$ cat config.mk
export PLATFORM = asap7
export DESIGN_NAME = rv32im_muldiv
export DESIGN_NICKNAME = d
export VERILOG_FILES = /design/src/rtl/rv32_pkg.sv /design/src/rtl/rv32_sign_fix.sv /design/src/rtl/rv32im_muldiv.sv
export SDC_FILE = /design/constraint.sdc
export NUM_CORES = 1
export LEC_CHECK = 0
export ABC_CLOCK_PERIOD_IN_PS = 1110
export BUFFER_PORTS_ARGS = -buffer_cell BUFx2_ASAP7_75t_R
export CAP_MARGIN = 20
export CORE_ASPECT_RATIO = 1.1
export CORE_MARGIN = 2
export CORE_UTILIZATION = 46
export CORNER = WC
export CTS_CLUSTER_DIAMETER = 10
export CTS_CLUSTER_SIZE = 40
export DETAILED_ROUTE_END_ITERATION = 6
export GPL_TIMING_DRIVEN = 0
export HOLD_SLACK_MARGIN = 10.0
export PLACE_DENSITY = 0.65
export SYNTH_ARGS = -nofsm -noshare
export SYNTH_HDL_FRONTEND = slang
export SYNTH_SLANG_ARGS = --single-unit
$ cat constraint.sdc
# times in ps, capacitances in fF
create_clock -name clk_i -period 1110 [get_ports clk_i]
set_input_delay 166.5 -clock clk_i [delete_from_list [all_inputs] [get_ports clk_i]]
set_output_delay 166.5 -clock clk_i [all_outputs]
set_load 1 [all_outputs]
$ cat src/rtl/rv32_pkg.sv
// Shared RV32M definitions: funct3 encodings, muldiv FSM states and special-case constants.
package rv32_pkg;

    localparam int XLEN = 32;

    localparam logic [2:0] F3_MUL    = 3'b000;
    localparam logic [2:0] F3_MULH   = 3'b001;
    localparam logic [2:0] F3_MULHSU = 3'b010;
    localparam logic [2:0] F3_MULHU  = 3'b011;
    localparam logic [2:0] F3_DIV    = 3'b100;
    localparam logic [2:0] F3_DIVU   = 3'b101;
    localparam logic [2:0] F3_REM    = 3'b110;
    localparam logic [2:0] F3_REMU   = 3'b111;

    typedef enum logic [1:0] {
        IDLE = 2'd0,
        CALC = 2'd1,
        FIN  = 2'd2
    } state_e;

    localparam logic [XLEN-1:0] DIV0_QUOT = 32'hFFFF_FFFF;
    localparam logic [XLEN-1:0] INT_MIN   = 32'h8000_0000;

endpackage

$ cat src/rtl/rv32_sign_fix.sv
// Conditional two's-complement negate; also yields |val| when is_signed and val is negative.
module rv32_sign_fix #(
    parameter int W = 32
) (
    input  logic [W-1:0] val,
    input  logic         is_signed,
    input  logic         force_neg,
    output logic [W-1:0] res
);

    logic neg;

    assign neg = force_neg | (is_signed & val[W-1]);
    assign res = neg ? -val : val;

endmodule

$ cat src/rtl/rv32im_muldiv.sv
// Iterative RV32M multiply/divide unit (shift-add multiply, restoring divide, one bit per cycle).
// Optional RV32_MULDIV_FAST_MUL_EN: single-cycle multiply, divide unchanged.
module rv32im_muldiv
    import rv32_pkg::*;
(
    input  logic            clk_i,
    input  logic            rst_i,
    input  logic            valid_i,
    input  logic [2:0]      funct3_i,
    input  logic [XLEN-1:0] rs1_val_i,
    input  logic [XLEN-1:0] rs2_val_i,
    input  logic [4:0]      rd_addr_i,
    input  logic            flush_i,
    output logic            ready_o,
    output logic            busy_o,
    output logic            we_o,
    output logic [4:0]      rd_addr_o,
    output logic [XLEN-1:0] result_o
);

    state_e            state, state_nxt;
    logic [4:0]        cnt;
    logic [2:0]        f3_q;
    logic [4:0]        rd_q;
    logic [XLEN-1:0]   acc, lo, op_b;
    logic              neg_q, neg_r;

    logic              accept, a_sgn, b_sgn, na, nb;
    logic              is_div_in, div0, ovf, early, fast_mul;
    logic [XLEN-1:0]   mag_a, mag_b;
    logic [XLEN:0]     mul_sum, div_shift;
    logic              div_ge;
    logic [XLEN-1:0]   div_rem_nxt;
    logic [2*XLEN-1:0] prod_fix;
    logic [XLEN-1:0]   quot_fix, rem_fix, result_sel;

    assign accept    = valid_i & ready_o;
    assign ready_o   = (state == IDLE);
    assign busy_o    = (state != IDLE);
    assign is_div_in = funct3_i[2];

    // NOTE: every always_comb output gets a default first so no path can infer a latch.
    always_comb begin
        a_sgn = 1'b0;
        b_sgn = 1'b0;
        case (funct3_i)
            F3_MUL, F3_MULH, F3_DIV, F3_REM: begin
                a_sgn = 1'b1;
                b_sgn = 1'b1;
            end
            F3_MULHSU: a_sgn = 1'b1;
            default: ;
        endcase
    end

    assign na    = a_sgn & rs1_val_i[XLEN-1];
    assign nb    = b_sgn & rs2_val_i[XLEN-1];
    assign div0  = is_div_in & (rs2_val_i == '0);
    assign ovf   = is_div_in & b_sgn & (rs1_val_i == INT_MIN) & (rs2_val_i == '1);
    assign early = div0 | ovf;

`ifdef RV32_MULDIV_FAST_MUL_EN
    logic [2*XLEN-1:0] fast_a, fast_b, fast_prod;

    // Sign-extended 33-bit operands; the low 64 bits of the product are sign-agnostic.
    assign fast_a    = {{XLEN{na}}, rs1_val_i};
    assign fast_b    = {{XLEN{nb}}, rs2_val_i};
    assign fast_prod = fast_a * fast_b;
    assign fast_mul  = ~is_div_in;
`else
    assign fast_mul  = 1'b0;
`endif

    rv32_sign_fix #(.W(XLEN)) u_fix_a (.val(rs1_val_i), .is_signed(a_sgn), .force_neg(1'b0), .res(mag_a));
    rv32_sign_fix #(.W(XLEN)) u_fix_b (.val(rs2_val_i), .is_signed(b_sgn), .force_neg(1'b0), .res(mag_b));

    // Product lives in {acc, lo}; the divide keeps remainder in acc and shifts quotient into lo.
    assign mul_sum     = {1'b0, acc} + (lo[0] ? {1'b0, op_b} : '0);
    assign div_shift   = {acc, lo[XLEN-1]};
    assign div_ge      = div_shift >= {1'b0, op_b};
    assign div_rem_nxt = div_ge ? (div_shift[XLEN-1:0] - op_b) : div_shift[XLEN-1:0];

    rv32_sign_fix #(.W(2*XLEN)) u_fix_p (.val({acc, lo}), .is_signed(1'b0), .force_neg(neg_q), .res(prod_fix));
    rv32_sign_fix #(.W(XLEN))   u_fix_q (.val(lo),        .is_signed(1'b0), .force_neg(neg_q), .res(quot_fix));
    rv32_sign_fix #(.W(XLEN))   u_fix_r (.val(acc),       .is_signed(1'b0), .force_neg(neg_r), .res(rem_fix));

    always_comb begin
        result_sel = prod_fix[XLEN-1:0];
        case (f3_q)
            F3_MULH, F3_MULHSU, F3_MULHU: result_sel = prod_fix[2*XLEN-1:XLEN];
            F3_DIV, F3_DIVU:              result_sel = quot_fix;
            F3_REM, F3_REMU:              result_sel = rem_fix;
            default: ;
        endcase
    end

    // NOTE: sequential state uses non-blocking assignments so all registers update together.
    always_ff @(posedge clk_i or posedge rst_i) begin
        if (rst_i) state <= IDLE;
        else       state <= state_nxt;
    end

    always_comb begin
        state_nxt = state;
        case (state)
            IDLE: if (accept) state_nxt = (early | fast_mul) ? FIN : CALC;
            CALC: begin
                if (flush_i)            state_nxt = IDLE;
                else if (cnt == 5'd31)  state_nxt = FIN;
            end
            FIN:     state_nxt = IDLE;
            default: state_nxt = IDLE;
        endcase
    end

    always_ff @(posedge clk_i or posedge rst_i) begin
        if (rst_i) begin
            cnt       <= '0;
            f3_q      <= F3_MUL;
            rd_q      <= '0;
            acc       <= '0;
            lo        <= '0;
            op_b      <= '0;
            neg_q     <= 1'b0;
            neg_r     <= 1'b0;
            we_o      <= 1'b0;
            rd_addr_o <= '0;
            result_o  <= '0;
        end else begin
            we_o <= 1'b0;
            case (state)
                IDLE: if (accept) begin
                    f3_q  <= funct3_i;
                    rd_q  <= rd_addr_i;
                    cnt   <= '0;
                    op_b  <= mag_b;
                    acc   <= '0;
                    lo    <= mag_a;
                    neg_q <= na ^ nb;
                    neg_r <= na;
                    // Early cases preload the final quotient/remainder with no sign correction.
                    if (div0) begin
                        lo    <= DIV0_QUOT;
                        acc   <= rs1_val_i;
                        neg_q <= 1'b0;
                        neg_r <= 1'b0;
                    end else if (ovf) begin
                        lo    <= INT_MIN;
                        neg_q <= 1'b0;
                        neg_r <= 1'b0;
                    end
`ifdef RV32_MULDIV_FAST_MUL_EN
                    else if (fast_mul) begin
                        {acc, lo} <= fast_prod;
                        neg_q     <= 1'b0;
                    end
`endif
                end
                CALC: begin
                    cnt <= cnt + 5'd1;
                    if (f3_q[2]) begin
                        acc <= div_rem_nxt;
                        lo  <= {lo[XLEN-2:0], div_ge};
                    end else begin
                        acc <= mul_sum[XLEN:1];
                        lo  <= {mul_sum[0], lo[XLEN-1:1]};
                    end
                end
                FIN: if (!flush_i) begin
                    we_o      <= 1'b1;
                    rd_addr_o <= rd_q;
                    result_o  <= result_sel;
                end
                default: ;
            endcase
        end
    end

endmodule

# Word-level counts from Yosys, hierarchy flattened
# Cells that the tools add are included.
dict set report totals {
  reg_bits 151
  latch_bits 0
  ram_bits 0
  rom_bits 0
  in_bits 76
  out_inout_bits 40
  n_memories 0
}
dict set report classes {
  addsub 8
  n_mul 0
  div_mod_pow 0
  order_cmp 1
  eq_ne 18
  shift 0
  muxes 32
  n_bitwise 10
  n_reduce_logical 14
}
# cell count
set op_table {}
lappend op_table {{32-bit two-way mux} 13}
lappend op_table {{32-bit negator} 4}
lappend op_table {{32-bit case mux with 2 select lines} 2}
lappend op_table {{32-bit case mux with 3 select lines} 1}
lappend op_table {{32-bit equality test, second input constant} 2}
lappend op_table {{64-bit two-way mux} 1}
lappend op_table {{64-bit negator} 1}
lappend op_table {{32-bit by 32-bit adder with 33-bit output} 1}
lappend op_table {{33-bit by 32-bit greater-or-equal comparator with 1-bit output} 1}
lappend op_table {{32-bit logical NOT} 1}
lappend op_table {{32-bit subtractor} 1}
lappend op_table {{3-bit equality test, second input constant} 6}
lappend op_table {{5-bit case mux with 2 select lines} 1}
lappend op_table {{3-bit by 2-bit equality test with 1-bit output, second input constant} 3}
lappend op_table {{1-bit two-way mux} 8}
lappend op_table {{2-bit two-way mux} 4}
lappend op_table {{2-bit AND reduction} 4}
lappend op_table {{1-bit bitwise AND} 7}
lappend op_table {{3-bit by 1-bit equality test with 1-bit output, second input constant} 2}
lappend op_table {{5-bit by 1-bit adder with 5-bit output, second input constant} 1}
lappend op_table {{5-bit equality test, second input constant} 1}
lappend op_table {{5-bit two-way mux} 1}
lappend op_table {{5-bit OR reduction} 1}
lappend op_table {{2-bit case mux with 2 select lines} 1}
lappend op_table {{13 further kinds} 15}

# Logic depth before layout (Yosys ltp)
# Gate-level depths: netlist (run 1).
dict set report depth {
  word_depth 10
  ltp_mapped 18
  mapped_depth_nobuf 12
}

# Hierarchy
# From an unflattened synthesis (run 1), not the netlist that was laid out.
dict set report hier_totals {
  hier_cells 2667
  area_unflattened_um2 310.029
}
# module n_inst cells_each area_per_inst_um2 seq_area_each_um2
set modules_own_cells {}
lappend modules_own_cells {rv32im_muldiv 1 1988 232.405 57.241}
lappend modules_own_cells {{rv32_sign_fix (u_fix_a ...)} 4 108 12.276 0.000}
lappend modules_own_cells {{rv32_sign_fix (u_fix_p)} 1 247 28.518 0.000}

# Worst setup path before layout (run 1)
# OpenSTA, ideal clock, no wires.
dict set report synth_timing {
  kind {flip-flop to flip-flop}
  from {register lo[0]}
  to {register acc[21]}
  setup_ps 11.2
  arrival_ps 944.9
  required_ps 1098.8
  setup_slack_ps 153.9
  path_stages_with_launch 19
  n_path_buf 7
  period_less_slack_ps 956.1
  cell_sequence {DFFASRHQNx1 -> BUFx2 -> BUFx2 -> BUFx2 -> BUFx2 -> BUFx2 -> BUFx2 -> OR2x2 -> FAx1 -> OA21x2 -> AO32x1 -> OR3x1 -> AO221x1 -> AO31x2 -> XNOR2x2 -> AO21x1 -> OR3x1 -> OA211x2 -> BUFx2}
}
dict set report synth_between {
  elab_chain_cells 4
}
# item line
set synth_rtl {}
lappend synth_rtl {{from (decl)} rv32im_muldiv.sv:25} ;# logic [XLEN-1:0] acc, lo, op_b;
lappend synth_rtl {{from (signal assigned)} rv32im_muldiv.sv:138} ;# lo <= mag_a;
lappend synth_rtl {{from (signal assigned)} rv32im_muldiv.sv:163} ;# lo <= {lo[XLEN-2:0], div_ge};
lappend synth_rtl {{from (signal assigned)} rv32im_muldiv.sv:166} ;# lo <= {mul_sum[0], lo[XLEN-1:1]};
lappend synth_rtl {{32-bit two-way mux} rv32im_muldiv.sv:78} ;# assign mul_sum = {1'b0, acc} + (lo[0] ? {1'b0, op_b} : '0);
lappend synth_rtl {{32-bit by 32-bit adder with 33-bit output} rv32im_muldiv.sv:78}
lappend synth_rtl {{32-bit two-way mux} rv32im_muldiv.sv:161} ;# if (f3_q[2]) begin
lappend synth_rtl {{32-bit case mux with 2 select lines} rv32im_muldiv.sv:131} ;# case (state)
lappend synth_rtl {{to (signal assigned)} rv32im_muldiv.sv:144} ;# acc <= rs1_val_i;
lappend synth_rtl {{to (signal assigned)} rv32im_muldiv.sv:162} ;# acc <= div_rem_nxt;
lappend synth_rtl {{to (signal assigned)} rv32im_muldiv.sv:165} ;# acc <= mul_sum[XLEN:1];
lappend synth_rtl {{to (decl)} rv32im_muldiv.sv:25}
# No other way between the ends.
# A chain may end at the register's enable or synchronous reset.

# Worst setup path in the final report (run 1)
# Ends and elaborated chain as after synthesis.

==> impl_metrics.toml, run 1 <==
[route]
drt_first_iter_violations = 449
avgRoutedWirePerCell_microns = 3.32
ant_nets = 0
routed_wl_microns = 8850
first_pass_iters = 5
drc_errors = 0
vias = 23000
vias_per_cell = 8.61

[layout]
insertedDiodeCount = 0
nets = 2547
final_design_area_no_fill_sq_um = 299
fill_cells = 3200
layout-drive-gt1-share_pct = 46.3
layout.cells.non_filler = 2668
area_delta_synth_final_pct = 11.1

[pwr]
power_density_nw_per_um2 = 6500
p_int_w = 0.00109
power_switching_w = 0.000851
p_comb_share_pct = 76.6
p_sw_share_pct = 43.8
seq_power_share_pct = 14.9
p_clk_share_pct = 8.5
power_leakage_nw = 3090
irDropWorstVdd_uv = 1780

[critical_path]
crit_chain = "BUFx2 > BUFx2 > BUFx2 > BUFx2 > BUFx2 > OR2x2 > FAx1 > OA21x2 > AO32x1 > OR3x1 > AO221x1 > AO31x2 > XNOR2x2 > AO21x1 > OR3x1 > OA211x2 > BUFx2"
crit_path_max_fanout = 19
r2r_end = "acc[21]"
cp.required_ps = 1219
r2r_slack_ps = 12
critPathKind = "flop to flop"
path_delay_family = "buffers and inverters"
regToRegStartpoint = "lo[0]"
end_kind = "flop"
endpoint = "acc[21]"
critical_path.startpoint = "lo[0]"
cpPeakStageDelay_ps = 112
crit_path_frequent_cell = "BUFx2"
crit_path_start_kind = "flop"
cp.arrival_ps = 1207
worst-path-stages = 17
reg2reg_depth = 17
worst_path_max_delay_cell = "BUFx2"
cp_num_buf_inv = 6

[synthesis]
synth_area_leader_cell = "DFFASRHQNx1"
synthCells = 2182
synth_comb_area_leader = "compound AO/OA/AOI/OAI gates"
synth-compound-area-share_pct = 29.6
synth_area_leaders = "DFFASRHQNx1 21%, XNOR2x2 13%, AO21x1 8.3%, AND2x2 6.5%, OA21x2 6.5%"
syn_avg_cell_area_sq_um = 0.123
ys_seq_area_share_pct = 21.3
synthesis.area_sq_um = 269
synth-xor-area-share_pct = 17.1
synth_fa_ha_area_share_pct = 1.62
ys.warnings.count = 1
synth-seq-cells = 151
synth_most_common_cell = "AO21x1"
synth_common_cells = "256 x AO21x1, 211 x XNOR2x2, 201 x AND2x2, 178 x BUFx2, 170 x OA21x2"
synth-async-reset-ratio_pct = 100
yosys.area_share.simple_pct = 23.6
synth_cell_types = 40
synth_top_area_share_pct = 21.3
synth-main-ff-cell = "DFFASRHQNx1"

[cts]
cts.clk_slew.worst_paths_ps = 22
cts.path.max_buffers = 2
insertion_delay_ps = 123
cts_resized = 0
clock-sinks = 151
cts-root-buf = "BUFx8"
htree_levels = 4
cts_buffers = 17
cts_tree = "done"

[timing]
slew_viol_final = 0
finalSetupViolCount = 0
relSlewSlack_pct = 42.7
hold_viol_final = 0
skew_ps = 10.4
rsz0062_at_grt = "no"
fmax_ghz = 0.911
worstMarginPinSlew_ps = 183
post-route-min-period_ps = 1098
hold_ws_ps = 62.7
fin_crit_sh_pct = 98.9

[die]
start_util_pct = 46.7
die_area_sq_um = 794
coreArea_sq_um = 576
chipHeight_microns = 29.4
die_x_microns = 27.1
ioPinCount = 116
rows = 93

[grt]
grt_max_degree = 40
grt_pass1_vias = 20100
grt_overflow = 0
grt_pass1_wl_microns = 12600
grt_usage_pct = 13.0

[placed_design]
hpwl_microns = 7320
io_buffers = 115
gp_congestion = 0.673
place_inst = 2637
postPlaceCellArea_sq_um = 291

[run]
maxCapViolations = 0

[min_path]
hold_path_class = "input pin to async pin"

[outcome]
status = "complete, no violations"
[placed cells by master, fill, tap and decap left out, drive strengths merged, types with 11 or more instances in the layout]
master     instances
AND2             201
AND3             108
AND4              43
AND5              18
AO21             256
AO22              16
AO221             54
AO32              36
AOI21             33
AOI211            15
AOI22             14
BUF              318
DFFASRHQN        151
INV              123
MAJ               30
NAND2             96
NOR2              93
OA21             170
OA211             35
OA31              11
OAI21             39
OR2               56
OR3               65
TIEHI            151
XNOR2            211
XOR2              76
[through the flow]
stage | utilization, % | setup slack, ps | power [W] | TNS, ps
after floorplan | - | 154 | 0.00152 | 0
after global placement | 50.2 | -56.3 | 0.00175 | -6199
after detailed placement | 50.4 | -24.4 | 0.00176 | -41.3
after CTS | 51.8 | 28.7 | 0.00192 | 0
after global routing | 51.8 | 1.35 | 0.00200 | 0
final | 51.8 | 11.8 | 0.00194 | 0
[power groups by stage]
stage / clock, W / sequential, W / combinational [W]
after global placement: 0 / 0.000291 / 0.00146
after global routing: 0.000170 / 0.000292 / 0.00153
after detailed placement: 0 / 0.000289 / 0.00147
final: 0.000165 / 0.000289 / 0.00149
after CTS: 0.000165 / 0.000287 / 0.00147
after floorplan: 0 / 0.000275 / 0.00125
[worst min path at each step]
stage                             from      endpoint  slack [ps]  cells past startpoint
after CTS                        rst_i        lo[17]          58                      2
after global placement     result_o[8]   result_o[8]          85                      1
after detailed placement   result_o[8]   result_o[8]          86                      1
after global routing             rst_i        lo[12]          57                      2
after floorplan           result_o[16]  result_o[16]          81                      1
final                            rst_i         lo[4]          63                      2
[worst reg2reg max path, stage delays in order (launching register included)]
cell	delay [ps]
DFFASRHQNx1	81
BUFx2	49
BUFx2	75
BUFx2	77
BUFx2	82
BUFx2	112
OR2x2	78
FAx1	51
OA21x2	53
AO32x1	50
OR3x1	65
AO221x1	67
AO31x2	41
XNOR2x2	44
AO21x1	31
OR3x1	44
OA211x2	54
BUFx2	30
[sequential cells by signal, indices dropped and copies added, names as in the netlist]
signal	flops
acc	32
cnt	5
f3_q	3
lo	32
neg_q	1
neg_r	1
op_b	32
rd_addr_o	5
rd_q	5
result_o	32
state	2
we_o	1
[cell type report]
type | count | area (sq um) | area share (%)
multi-input combinational | 1735 | 193 | 64.8
clock buffer | 21 | 6.12 | 2.05
tie | 151 | 6.60 | 2.21
tap | 186 | 5.42 | 1.82
timing repair buffer | 119 | 9.67 | 3.24
buffer | 178 | 13.0 | 4.35
inverter | 116 | 5.12 | 1.71
clock inverter | 11 | 2.08 | 0.698
sequential | 151 | 57.2 | 19.2
[cells by family (layout without fill, tap and decap cells)]
kind of cell,Yosys count,count (layout)
fa+ha+maj,32,32
compound gates,712,712
simple gates,704,704
xor+xnor,287,287
flops,151,151
other cells,1,151
buf+inv,295,445
[timing repair]
action	4_1_cts	5_1_grt
endpoints found under the setup margin	6	0
hold buffers	0	0
setup buffers	0	0
[routing by layer]
metal	vias up	share of wire (%)	track usage (%)	routed length (microns)
M1	8106	-	-	-
M2	12600	33	28.0	2930
M3	1939	49	27.4	4370
M4	273	13	3.48	1120
M5	21	4.5	4.19	398
M6	10	0.27	0.138	24
M7	-	0.18	0.196	16
(Power assumes the default switching activity.)
==> run 2: changes to the inputs <==
--- a/config.mk
+++ b/config.mk
@@ -12,12 +12,12 @@
 export CORE_MARGIN = 2
 export CORE_UTILIZATION = 46
 export CORNER = WC
-export CTS_CLUSTER_DIAMETER = 10
 export CTS_CLUSTER_SIZE = 40
 export DETAILED_ROUTE_END_ITERATION = 6
 export GPL_TIMING_DRIVEN = 0
 export HOLD_SLACK_MARGIN = 10.0
 export PLACE_DENSITY = 0.65
+export RECOVER_POWER = 25
 export SYNTH_ARGS = -nofsm -noshare
 export SYNTH_HDL_FRONTEND = slang
 export SYNTH_SLANG_ARGS = --single-unit
==> run 2 against run 1 <==
Net effect: sequential power about the same; clock skew decreased by 0.50 ps; combinational power about the same; core utilization decreased by 0.14 points; routed wire length increased by 0.12%; total power about the same; fmax increased by 0.27%; global-route usage unchanged; die area unchanged; count of clock-buffer cells in the layout unchanged; largest power group unchanged.
==> impl_metrics.toml, run 2 (synthesis results as in run 1) <==
[route]
drc_errors = 0
first_pass_iters = 6
drt_first_iter_violations = 447
avgRoutedWirePerCell_microns = 3.32
wl_m4_microns = 1120
vias = 22900
ant_nets = 0
wl_m3_microns = 4380
routed_wl_microns = 8870
wl_m2_microns = 2930
vias_per_cell = 8.60

[cts]
htree_levels = 4
clock-sinks = 151
cts_setup_buffers = 0
cts.clk_slew.worst_paths_ps = 22
cts_hold_buf = 0
cts-root-buf = "BUFx8"
cts_buffers = 17
cts_resized = 0
insertion_delay_ps = 123
cts.path.max_buffers = 2
cts_tree = "done"

[critical_path]
end_kind = "flop"
crit_path_max_fanout = 19
critPathKind = "flop to flop"
crit_path_start_kind = "flop"
cp.required_ps = 1219
cp.arrival_ps = 1205

[layout]
nets = 2547
insertedDiodeCount = 0
final_cell_mix = "295 x BUFx2, 256 x AO21x1, 211 x XNOR2x2"
layout.cells.non_filler = 2668
layout-drive-gt1-share_pct = 46.2
final_util_pct = 51.7
area_delta_synth_final_pct = 10.8
layout_commonest_cell = "BUFx2"

[timing]
rsz0062_at_grt = "no"
setup_ws_ps = 14.7
relSlewSlack_pct = 12.3
worstMarginPinSlew_ps = 281
hold_viol_final = 0
fmax_ghz = 0.913
fin_crit_sh_pct = 98.7
finalSetupViolCount = 0
post-route-min-period_ps = 1095
slew_viol_final = 0
skew_ps = 9.94
hold_ws_ps = 80.4

[die]
start_util_pct = 46.7
ioPinCount = 116
chipHeight_microns = 29.4
die_area_sq_um = 794
die_x_microns = 27.1
coreArea_sq_um = 576
rows = 93

[outcome]
status = "complete, no violations"

[pwr]
power_leakage_nw = 3070
power_switching_w = 0.000852
irDropWorstVdd_uv = 1780
power_density_nw_per_um2 = 6520
p_sw_share_pct = 43.9
p_comb_share_pct = 76.6
p_int_w = 0.00109
p_clk_share_pct = 8.5
seq_power_share_pct = 14.9
total_power_w = 0.00194

[grt]
grt_pass1_vias = 20100
grt_overflow = 0
grt_max_degree = 40
grt_pass1_wl_microns = 12600
grt_usage_pct = 13.0

[min_path]
hold_path_class = "input pin to flop"

[placed_design]
dp_slack_ps = -24.4
hpwl_microns = 7320
io_buffers = 115
gp_congestion = 0.673
place_inst = 2637

[run]
maxCapViolations = 0
==> run 2: through the flow <==
step	setup TNS (ps)	cell area [sq um]
after floorplan	0	275
after CTS	0	299
after global placement	-6199	289
after detailed placement	-41.3	291
final	0	298
after global routing	0	298
==> run 2: area by class of cell <==
class                   count  area [sq um]
fillers                  3205           278
multi-input cells        1735           193
flip-flops and latches    151          57.2
plain buffers             178          13.0
repair buffers            119          8.92
tie cells                 151          6.60
clock buffers              21          6.12
well taps                 186          5.42
inverters                 116          5.07
clock inverters            11          2.08
==> run 2: routing by layer <==
metal	part of all wire, %	GRT usage (%)
M7	0.18	0.196
M6	0.21	0.138
M5	4.5	4.19
M4	13	3.48
M3	49	27.4
M2	33	28.0
==> run 2: critical path, stage by stage, from the launching register on <==
cell	delay (ps)
DFFASRHQNx1	81
BUFx2	47
BUFx2	72
BUFx2	75
BUFx2	80
BUFx2	111
OR2x2	67
FAx1	51
OA21x2	53
AO32x1	50
OR3x1	65
AO221x1	66
AO31x2	40
XNOR2x2	43
AO21x1	31
OR3x1	44
OA211x2	54
BUFx2	30
==> run 2: final timing paths <==
kind                       cells after the start  slack [ps]          from      endpoint
setup / recovery                              17          15         lo[0]       acc[21]
hold / removal                                 2          80  rd_addr_i[1]       rd_q[1]
hold reg to reg                                1          86  result_o[16]  result_o[16]
setup reg to reg                              17          15         lo[0]       acc[21]
max in group asynchronous                      4         701         rst_i       acc[31]
min in group asynchronous                      2         104         rst_i        lo[17]
==> run 2: power groups by stage <==
stage	sequential, W	clock [W]	combinational (W)
2_1_floorplan	0.000275	0	0.00125
3_3_place_gp	0.000291	0	0.00146
3_5_place_dp	0.000289	0	0.00147
4_1_cts	0.000287	0.000165	0.00147
5_1_grt	0.000293	0.000170	0.00153
6_report	0.000289	0.000165	0.00149
==> run 3: changes to the inputs <==
--- a/config.mk
+++ b/config.mk
@@ -5,7 +5,7 @@
 export SDC_FILE = /design/constraint.sdc
 export NUM_CORES = 1
 export LEC_CHECK = 0
-export ABC_CLOCK_PERIOD_IN_PS = 1110
+export ABC_CLOCK_PERIOD_IN_PS = 1320
 export BUFFER_PORTS_ARGS = -buffer_cell BUFx2_ASAP7_75t_R
 export CAP_MARGIN = 20
 export CORE_ASPECT_RATIO = 1.1
@@ -14,6 +14,7 @@
 export CORNER = WC
 export CTS_CLUSTER_SIZE = 40
 export DETAILED_ROUTE_END_ITERATION = 6
+export GPL_ROUTABILITY_DRIVEN = 0
 export GPL_TIMING_DRIVEN = 0
 export HOLD_SLACK_MARGIN = 10.0
 export PLACE_DENSITY = 0.65
==> constraint.sdc (replaced) <==
# times in ps, capacitances in fF
create_clock -name clk_i -period 1320 [get_ports clk_i]
set_input_delay 198 -clock clk_i [delete_from_list [all_inputs] [get_ports clk_i]]
set_output_delay 198 -clock clk_i [all_outputs]
set_load 1 [all_outputs]
==> run 3 against run 2 <==
Net effect: largest power group unchanged; routed wire length rose by 0.62%; final cell count about the same; hold slack better by 5.9 ps.
==> impl_metrics.toml, run 3 (synthesis results as in run 1) <==
[grt]
grt_overflow = 0
grt_usage_pct = 13.1
grt_max_degree = 40
grt_pass1_vias = 20100
grt_pass1_wl_microns = 12600

[run]
maxCapViolations = 0

[die]
chipHeight_microns = 29.4
coreArea_sq_um = 576
rows = 93
start_util_pct = 46.7
ioPinCount = 116
die_x_microns = 27.1
die_area_sq_um = 794

[timing]
finalSetupViolCount = 0
post-route-min-period_ps = 1161
skew_ps = 9.78
fin_crit_sh_pct = 87.9
setup-tns-final_ps = 0
worstMarginPinSlew_ps = 283
setup_ws_ps = 159
hold_ws_ps = 86.3
hold_viol_final = 0
fmax_ghz = 0.862
slew_viol_final = 0
relSlewSlack_pct = 11.5
rsz0062_at_grt = "no"

[layout]
insertedDiodeCount = 0
layout_commonest_cell = "BUFx2"
layout-drive-gt1-share_pct = 46.2
area_delta_synth_final_pct = 10.8
fill_cells = 3207
final_cell_mix = "296 x BUFx2, 256 x AO21x1, 211 x XNOR2x2"
nets = 2548

[critical_path]
r2r_slack_ps = 159
endpoint = "acc[21]"
critPathKind = "flop to flop"
end_kind = "flop"
cp.required_ps = 1430
r2r_end = "acc[21]"
crit_path_start_kind = "flop"
regToRegStartpoint = "lo[0]"
crit_path_max_fanout = 10
reg2reg_depth = 18
critical_path.startpoint = "lo[0]"
cp.arrival_ps = 1270

[placed_design]
dp_slack_ps = 186
hpwl_microns = 7320
io_buffers = 115

[route]
avgRoutedWirePerCell_microns = 3.34
drt_first_iter_violations = 455
routed_wl_microns = 8920
ant_nets = 0
first_pass_iters = 4
vias = 23100
vias_per_cell = 8.67
drc_errors = 0

[cts]
cts_setup_buffers = 0
cts_hold_buf = 0
cts_tree = "done"
insertion_delay_ps = 123
cts_resized = 0
cts-root-buf = "BUFx8"
cts.clk_slew.worst_paths_ps = 22
cts.path.max_buffers = 2
clock-sinks = 151
htree_levels = 4
cts_buffers = 17

[pwr]
irDropWorstVdd_uv = 1490
power_density_nw_per_um2 = 5490
power_leakage_nw = 3070

[outcome]
status = "complete, no violations"

[min_path]
hold_path_class = "flop to flop"
## run 3: changes by cell type in the layout (fill, tap and decap cells not counted), sizes merged
cell	previous run	this run
BUF	318	319
## run 3: metal layers
layer	wire length, microns	up-vias	GRT usage, %
M1	-	8108	-
M7	20	-	0.196
M6	14	11	0.138
M4	1100	264	3.63
M3	4410	1926	27.5
M2	2970	12800	28.0
M5	395	13	4.26
## run 3: final cells by class
cell class / instances / area [sq um] / area share [%]
Multi-Input combinational cell: 1735 / 193 / 64.9
Sequential cell: 151 / 57.2 / 19.2
Buffer: 179 / 13.1 / 4.38
Timing Repair Buffer: 119 / 8.92 / 2.99
Tie cell: 151 / 6.60 / 2.22
Clock buffer: 21 / 6.12 / 2.05
Tap cell: 186 / 5.42 / 1.82
Inverter: 116 / 5.07 / 1.70
Clock inverter: 11 / 2.08 / 0.700
## run 3: how the worst min path moves through the flow
stage | slack (ps) | from | cells past startpoint | end
floorplan | 81 | result_o[16] | 1 | result_o[16]
global placement | 85 | result_o[8] | 1 | result_o[8]
detailed placement | 86 | result_o[8] | 1 | result_o[8]
CTS | 86 | result_o[8] | 1 | result_o[8]
global route | 89 | result_o[8] | 1 | result_o[8]
finish | 86 | result_o[8] | 1 | result_o[8]
## run 3: critical path, cell delays in order, from the launching register on
cell and delay, ps:
DFFASRHQNx1 81, BUFx2 49, BUFx2 73, BUFx2 74, BUFx2 80, BUFx2 89, BUFx2 100, OR2x2 59
FAx1 50, OA21x2 53, AO32x1 50, OR3x1 65, AO221x1 67, AO31x2 41, XNOR2x2 42, AO21x1 30
OR3x1 44, OA211x2 54, BUFx2 30
## run 3: power by group
group | leakage, nW | switching [W] | internal (W)
logic | 2540 | 0.000609 | 0.000643
clock network | 155 | 0.0000558 | 0.0000828
registers | 382 | 0.0000545 | 0.000188
total | 3070 | 0.000719 | 0.000914
## run 3: stage by stage
| stage | cells | utilization (%) | instance area (sq um) | total power, W |
|---|---|---|---|---|
| global route | 2669 | 51.7 | 298 | 0.00168 |
| CTS | 2669 | 51.9 | 299 | 0.00162 |
| global placement | 2633 | 50.2 | 289 | 0.00147 |
| floorplan | 2332 | - | 275 | 0.00128 |
| finish | 2669 | 51.7 | 298 | 0.00164 |
| detailed placement | 2637 | 50.4 | 291 | 0.00148 |
